`src/rtl/sram_deltacache_dp_if.sv`:
```
// sram_deltacache_dp_if: clear, write and read bus of the delta-cache SRAM
interface sram_deltacache_dp_if #(
    parameter int ADDR_WIDTH = 6,
    parameter int DATA_WIDTH = 32,
    parameter int BYTE_W     = 8
);
    localparam int NUM_BYTES = DATA_WIDTH / BYTE_W;
    logic                  clr_req;
    logic                  clr_busy;
    logic                  wr_cs_n;
    logic [NUM_BYTES-1:0]  wr_be;
    logic [ADDR_WIDTH-1:0] wr_addr;
    logic [DATA_WIDTH-1:0] wr_data;
    logic                  rd_cs_n;
    logic [ADDR_WIDTH-1:0] rd_addr;
    logic [DATA_WIDTH-1:0] rd_data;
    logic                  rd_valid;
    modport master (
        output clr_req, wr_cs_n, wr_be, wr_addr, wr_data, rd_cs_n, rd_addr,
        input  clr_busy, rd_data, rd_valid
    );
    modport slave (
        input  clr_req, wr_cs_n, wr_be, wr_addr, wr_data, rd_cs_n, rd_addr,
        output clr_busy, rd_data, rd_valid
    );
endinterface

```
`src/rtl/sram_deltacache_dp.sv`:
```
// sram_deltacache_dp: 1W1R delta-cache SRAM with byte lanes, sequential clear and optional output stage
module sram_deltacache_dp #(
    parameter int ADDR_WIDTH = 6,
    parameter int DATA_WIDTH = 32,
    parameter int MEM_DEPTH  = 64,
    parameter int BYTE_W     = 8,
    parameter int OUT_REG    = 0,
    parameter int WT_BYPASS  = 1
) (
    input logic                 clk,
    input logic                 rst_n,
    sram_deltacache_dp_if.slave bus
);
    localparam int NUM_BYTES = DATA_WIDTH / BYTE_W;
    localparam logic [ADDR_WIDTH-1:0] LAST = ADDR_WIDTH'(MEM_DEPTH - 1);
    typedef enum logic {CLEAR, IDLE} state_t;
    state_t                state, state_nxt;
    logic [ADDR_WIDTH-1:0] cnt;
    logic [DATA_WIDTH-1:0] mem [MEM_DEPTH];
    logic [DATA_WIDTH-1:0] new_word, rd_word, d1;
    logic                  wr_en, rd_en, v1;
    always_ff @(posedge clk or negedge rst_n) begin
        if (!rst_n) begin
            state <= CLEAR;
            cnt   <= '0;
        end else begin
            state <= state_nxt;
            cnt   <= (state == CLEAR && cnt != LAST) ? cnt + 1'b1 : '0;
        end
    end
    always_comb state_nxt = (state == CLEAR) ? ((cnt == LAST) ? IDLE : CLEAR)
                                             : (bus.clr_req ? CLEAR : IDLE);
    always_comb begin
        bus.clr_busy = (state == CLEAR);
        wr_en        = (state == IDLE) && !bus.wr_cs_n && (32'(bus.wr_addr) < MEM_DEPTH);
        rd_en        = (state == IDLE) && !bus.rd_cs_n;
    end
    // Merged word is shared by the array write and the same-address bypass
    always_comb begin
        new_word = mem[bus.wr_addr];
        for (int b = 0; b < NUM_BYTES; b++)
            if (bus.wr_be[b]) new_word[b*BYTE_W +: BYTE_W] = bus.wr_data[b*BYTE_W +: BYTE_W];
        rd_word = (32'(bus.rd_addr) >= MEM_DEPTH) ? '0 :
                  (WT_BYPASS != 0 && wr_en && bus.rd_addr == bus.wr_addr) ? new_word :
                  mem[bus.rd_addr];
    end
    always_ff @(posedge clk) begin
        if (state == CLEAR) mem[cnt] <= '0;
        else if (wr_en) mem[bus.wr_addr] <= new_word;
    end
    always_ff @(posedge clk or negedge rst_n) begin
        if (!rst_n) begin
            v1 <= 1'b0;
            d1 <= '0;
        end else begin
            v1 <= rd_en;
            if (rd_en) d1 <= rd_word;
        end
    end
    if (OUT_REG != 0) begin : g_out_reg
        logic                  v2;
        logic [DATA_WIDTH-1:0] d2;
        always_ff @(posedge clk or negedge rst_n) begin
            if (!rst_n) begin
                v2 <= 1'b0;
                d2 <= '0;
            end else begin
                v2 <= v1;
                if (v1) d2 <= d1;
            end
        end
        assign bus.rd_valid = v2;
        assign bus.rd_data  = d2;
    end else begin : g_direct
        assign bus.rd_valid = v1;
        assign bus.rd_data  = d1;
    end
endmodule

```
`src/flat_wrapper.sv`:
```
// flat-port wrapper written by rule: the top's interface ports become plain ports
module sram_deltacache_dp_flat 
#(
    parameter int ADDR_WIDTH = 6,
    parameter int DATA_WIDTH = 32,
    parameter int MEM_DEPTH  = 64,
    parameter int BYTE_W     = 8,
    parameter int OUT_REG    = 0,
    parameter int WT_BYPASS  = 1
)
  (clk, rst_n, bus_clr_req, bus_wr_cs_n, bus_wr_be, bus_wr_addr, bus_wr_data, bus_rd_cs_n, bus_rd_addr, bus_clr_busy, bus_rd_data, bus_rd_valid);
  sram_deltacache_dp_if #(.ADDR_WIDTH(ADDR_WIDTH), .DATA_WIDTH(DATA_WIDTH), .BYTE_W(BYTE_W)) bus_i ();
  input logic clk;
  input logic rst_n;
  input wire logic [$bits(bus_i.clr_req)-1:0] bus_clr_req;
  input wire logic [$bits(bus_i.wr_cs_n)-1:0] bus_wr_cs_n;
  input wire logic [$bits(bus_i.wr_be)-1:0] bus_wr_be;
  input wire logic [$bits(bus_i.wr_addr)-1:0] bus_wr_addr;
  input wire logic [$bits(bus_i.wr_data)-1:0] bus_wr_data;
  input wire logic [$bits(bus_i.rd_cs_n)-1:0] bus_rd_cs_n;
  input wire logic [$bits(bus_i.rd_addr)-1:0] bus_rd_addr;
  output wire logic [$bits(bus_i.clr_busy)-1:0] bus_clr_busy;
  output wire logic [$bits(bus_i.rd_data)-1:0] bus_rd_data;
  output wire logic [$bits(bus_i.rd_valid)-1:0] bus_rd_valid;
  assign bus_i.clr_req = bus_clr_req;
  assign bus_i.wr_cs_n = bus_wr_cs_n;
  assign bus_i.wr_be = bus_wr_be;
  assign bus_i.wr_addr = bus_wr_addr;
  assign bus_i.wr_data = bus_wr_data;
  assign bus_i.rd_cs_n = bus_rd_cs_n;
  assign bus_i.rd_addr = bus_rd_addr;
  assign bus_clr_busy = bus_i.clr_busy;
  assign bus_rd_data = bus_i.rd_data;
  assign bus_rd_valid = bus_i.rd_valid;
  sram_deltacache_dp #(.ADDR_WIDTH(ADDR_WIDTH), .DATA_WIDTH(DATA_WIDTH), .MEM_DEPTH(MEM_DEPTH), .BYTE_W(BYTE_W), .OUT_REG(OUT_REG), .WT_BYPASS(WT_BYPASS)) u_core (.clk(clk), .rst_n(rst_n), .bus(bus_i));
endmodule
```
`config.mk`:
```
export PLATFORM = asap7
export DESIGN_NAME = sram_deltacache_dp_flat
export DESIGN_NICKNAME = d
export VERILOG_FILES = /design/src/rtl/sram_deltacache_dp_if.sv /design/src/rtl/sram_deltacache_dp.sv /design/src/flat_wrapper.sv
export SDC_FILE = /design/constraint.sdc
export NUM_CORES = 2
export LEC_CHECK = 0
export BUFFER_PORTS_ARGS = -buffer_cell BUFx2_ASAP7_75t_R
export CAP_MARGIN = 20
export CELL_PAD_IN_SITES_DETAIL_PLACEMENT = 0
export CELL_PAD_IN_SITES_GLOBAL_PLACEMENT = 1
export CORE_MARGIN = 0.5
export CORE_UTILIZATION = 50
export CORNER = BC
export DETAILED_ROUTE_END_ITERATION = 7
export HOLD_SLACK_MARGIN = 6.0
export PLACE_DENSITY_LB_ADDON = 0.1
export SYNTH_ARGS = -nofsm -noshare
export SYNTH_HDL_FRONTEND = slang
export SYNTH_SLANG_ARGS = --single-unit
export TNS_END_PERCENT = 50
```
`constraint.sdc`:
```
# times in ps, capacitances in fF
create_clock -name clk -period 580 [get_ports clk]
set_clock_uncertainty 10 [all_clocks]
set_input_delay 87 -clock clk [delete_from_list [all_inputs] [get_ports clk]]
set_output_delay 87 -clock clk [all_outputs]
set_load 5 [all_outputs]
```
==> results.ini <==
[status]
status=finished clean

[floorplanning]
coreArea_sq_um=3500
initial_utilization=0.501
die_area_sq_um=3620
rows=219
dieHeight_um=60.2
ioPinCount=87
die_w_um=60.2

[detailed_routing]
routedWlPerCell_um=4.24
vias=143000
wl_um=62500
ant_nets=0
vias_per_cell=9.70
drt_iter0_drc=4096
wl_m2_um=21300
route.m4.wl_um=9120
drc_errors=0
m3_length_um=30000
drt_first_pass_iters=5

[min_path]
hold_class=flop to flop

[clocking]
clk_pin_slew_ps=13
cts_buffers=117
ctsHoldBuffers=56
clock_sinks=2088
cts_tree=done
cts_setup_buffers=0
cts.repair.resized=0
clock_latency_ps=111
cts_root_buf=BUFx16f
clockBufferDepth=4
cts_max_level=3

[sta]
final.setup.worst_slack_ps=48.9
fin_tns_setup_ps=0
slew_violations=0
fmax_mhz=1880
finalHoldViolations=0
slew_headroom=0.0935
setup_viol_count_final=0
fin_crit_sh=0.916
post-route-min-period_ps=531
fin_hold_ws_ps=25.9
grt_setup_unrepaired=no
worstMarginPinSlew_ps=290

[cells_and_area]
final_util=0.513
nNetsFinal=14000
diodes=0
instances_no_fill=14700
areaGrowthSynthToFinish_pct=2.53
drive_gt1_frac=0.329
n_fill_cell=17800

[placement]
portBuffers=86
dp_cells=14500
place.gp.congestion=0.618
pre_cts_ws_ps=18.0
dp_hpwl_um=40100

[setup_path]
cpPeakStageDelay_ps=56
cp_common_cell=OA211x2
start_kind=input port
crit_family=compound AO/OA/AOI/OAI gates
path_buf_inv=4
worstPathRequired_ps=667
end_kind=flop
slowest_stage=OA211x2
crit_fanout=56
cp_cell_sequence=BUFx8 > INVx5 > BUFx24 > OA211x2 > OA21x2 > OR4x1 > AO32x1 > OR3x1 > OA211x2 > BUFx6f > AO21x1
crit_type=input port to flop
cp_data_arrival_time_ps=618

[power]
power.leakage_nw=1240
vdd_ir_drop_max_v=0.00638
p_per_area_nw_per_um2=12300

[global_routing]
grt_pass1_vias=117000
grt_max_degree=75
track_usage=0.197
grt_pass1_wl_um=83900
grt_remaining_overflow=0

[synth]
yosys_warnings=1
synthFlopType=DFFHQNx1
synth_top_area_cell=DFFHQNx1
yosys_register_bits=2088
yosysUniqueCellTypes=44
synth_cells=14600
synth_area_per_cell_sq_um=0.120
syn_area_sq_um=1750
ys_seq_area_frac=0.350
async_reset_ff_frac=0.0192
synth_top_area_share=0.341
synth.most_common_cell=AO21x1
synth.area.top_cells=DFFHQNx1 (34%), AO21x1 (12%), OA211x2 (11%), NAND2x1 (9.2%), AND2x2 (5.8%)
synthTopCellsByCount=AO21x1 (2,347), DFFHQNx1 (2,048), NAND2x1 (1,851)

[run]
maxCapViolCount=0

==> sequential cells by signal, indices dropped and copies added, names as in the netlist <==
signal	count
u_core.cnt	6
u_core.bus.rd_data	32
u_core.bus.rd_valid	1
u_core.state	1
u_core.mem	2048
==> where the power goes <==
| group | internal, mW | total [mW] | switching [mW] |
|---|---|---|---|
| Combinational | 3.65 | 6.71 | 3.07 |
| Clock | 3.33 | 5.49 | 2.16 |
| Sequential | 8.26 | 9.83 | 1.57 |
==> layer usage <==
metal | GRT usage | vias up | share of wire
M1 | - | 48700 | -
M2 | 0.449 | 80600 | 0.34
M3 | 0.406 | 12600 | 0.48
M4 | 0.0684 | 1155 | 0.15
M5 | 0.0396 | 24 | 0.032
M6 | 0.0000851 | 6 | 0.00027
M7 | 0.0000758 | - | 0.00011
==> layout make-up <==
| cell class | count | area [sq um] | share of cell area |
|---|---|---|---|
| Multi-Input combinational cell | 9994 | 977 | 0.544 |
| Sequential cell | 2088 | 612 | 0.341 |
| Timing Repair Buffer | 713 | 71.2 | 0.0397 |
| Clock buffer | 174 | 63.7 | 0.0355 |
| Inverter | 1042 | 45.9 | 0.0255 |
| Tap cell | 659 | 19.2 | 0.0107 |
| Clock inverter | 39 | 4.05 | 0.00226 |
| Tie cell | 40 | 1.75 | 0.000975 |
==> through the flow <==
stage          cell area (sq um)  total power, mW
3_5_place_dp                1720             16.6
4_1_cts                     1800             21.9
6_report                    1800             22.0
3_3_place_gp                1720             16.5
5_1_grt                     1800             22.5
2_1_floorplan               1750             15.7
==> worst paths after layout <==
path,startpoint,cells after the start,slack (ps),endpoint
max,bus_wr_addr[1],11,49,u_core.mem[35][9]
min,u_core.mem[54][2],1,26,u_core.mem[54][2]
max reg2reg,u_core.state,10,124,u_core.bus.rd_data[28]
min reg2reg,u_core.mem[54][2],1,26,u_core.mem[54][2]
max in group asynchronous,rst_n,7,437,u_core.bus.rd_data[22]
min in group asynchronous,rst_n,6,30,u_core.bus.rd_data[24]
==> cells by family after synthesis <==
family                 Yosys count  share of synthesized area
XOR/XNOR                         3                   0.000275
buffers and inverters         2500                     0.0924
other                            1                  0.0000250
AND/OR/NAND/NOR               4757                      0.241
AO/OA/AOI/OAI                 5234                      0.317
flip-flops                    2088                      0.350
==> placed cells by master (no fill, tap or decap), drive strengths merged, types with 10 or more instances in the layout <==
master and n:
OA221 10, OAI22 199, DFFHQN 2048, OA211 1584, NOR2 1036, AO33 21
INV 1078, OA31 13, AND3 128, OA22 21, AO21 2347, AOI21 40
AO221 93, DFFASRHQN 40, AND2 1171, TIEHI 40, OA33 72, AO32 43
OR2 175, AOI211 116, OR4 249, OAI21 44, BUF 887, OA21 618
OR3 112, NAND2 1851, AND4 27
Power figures use the tool's default switching activity.
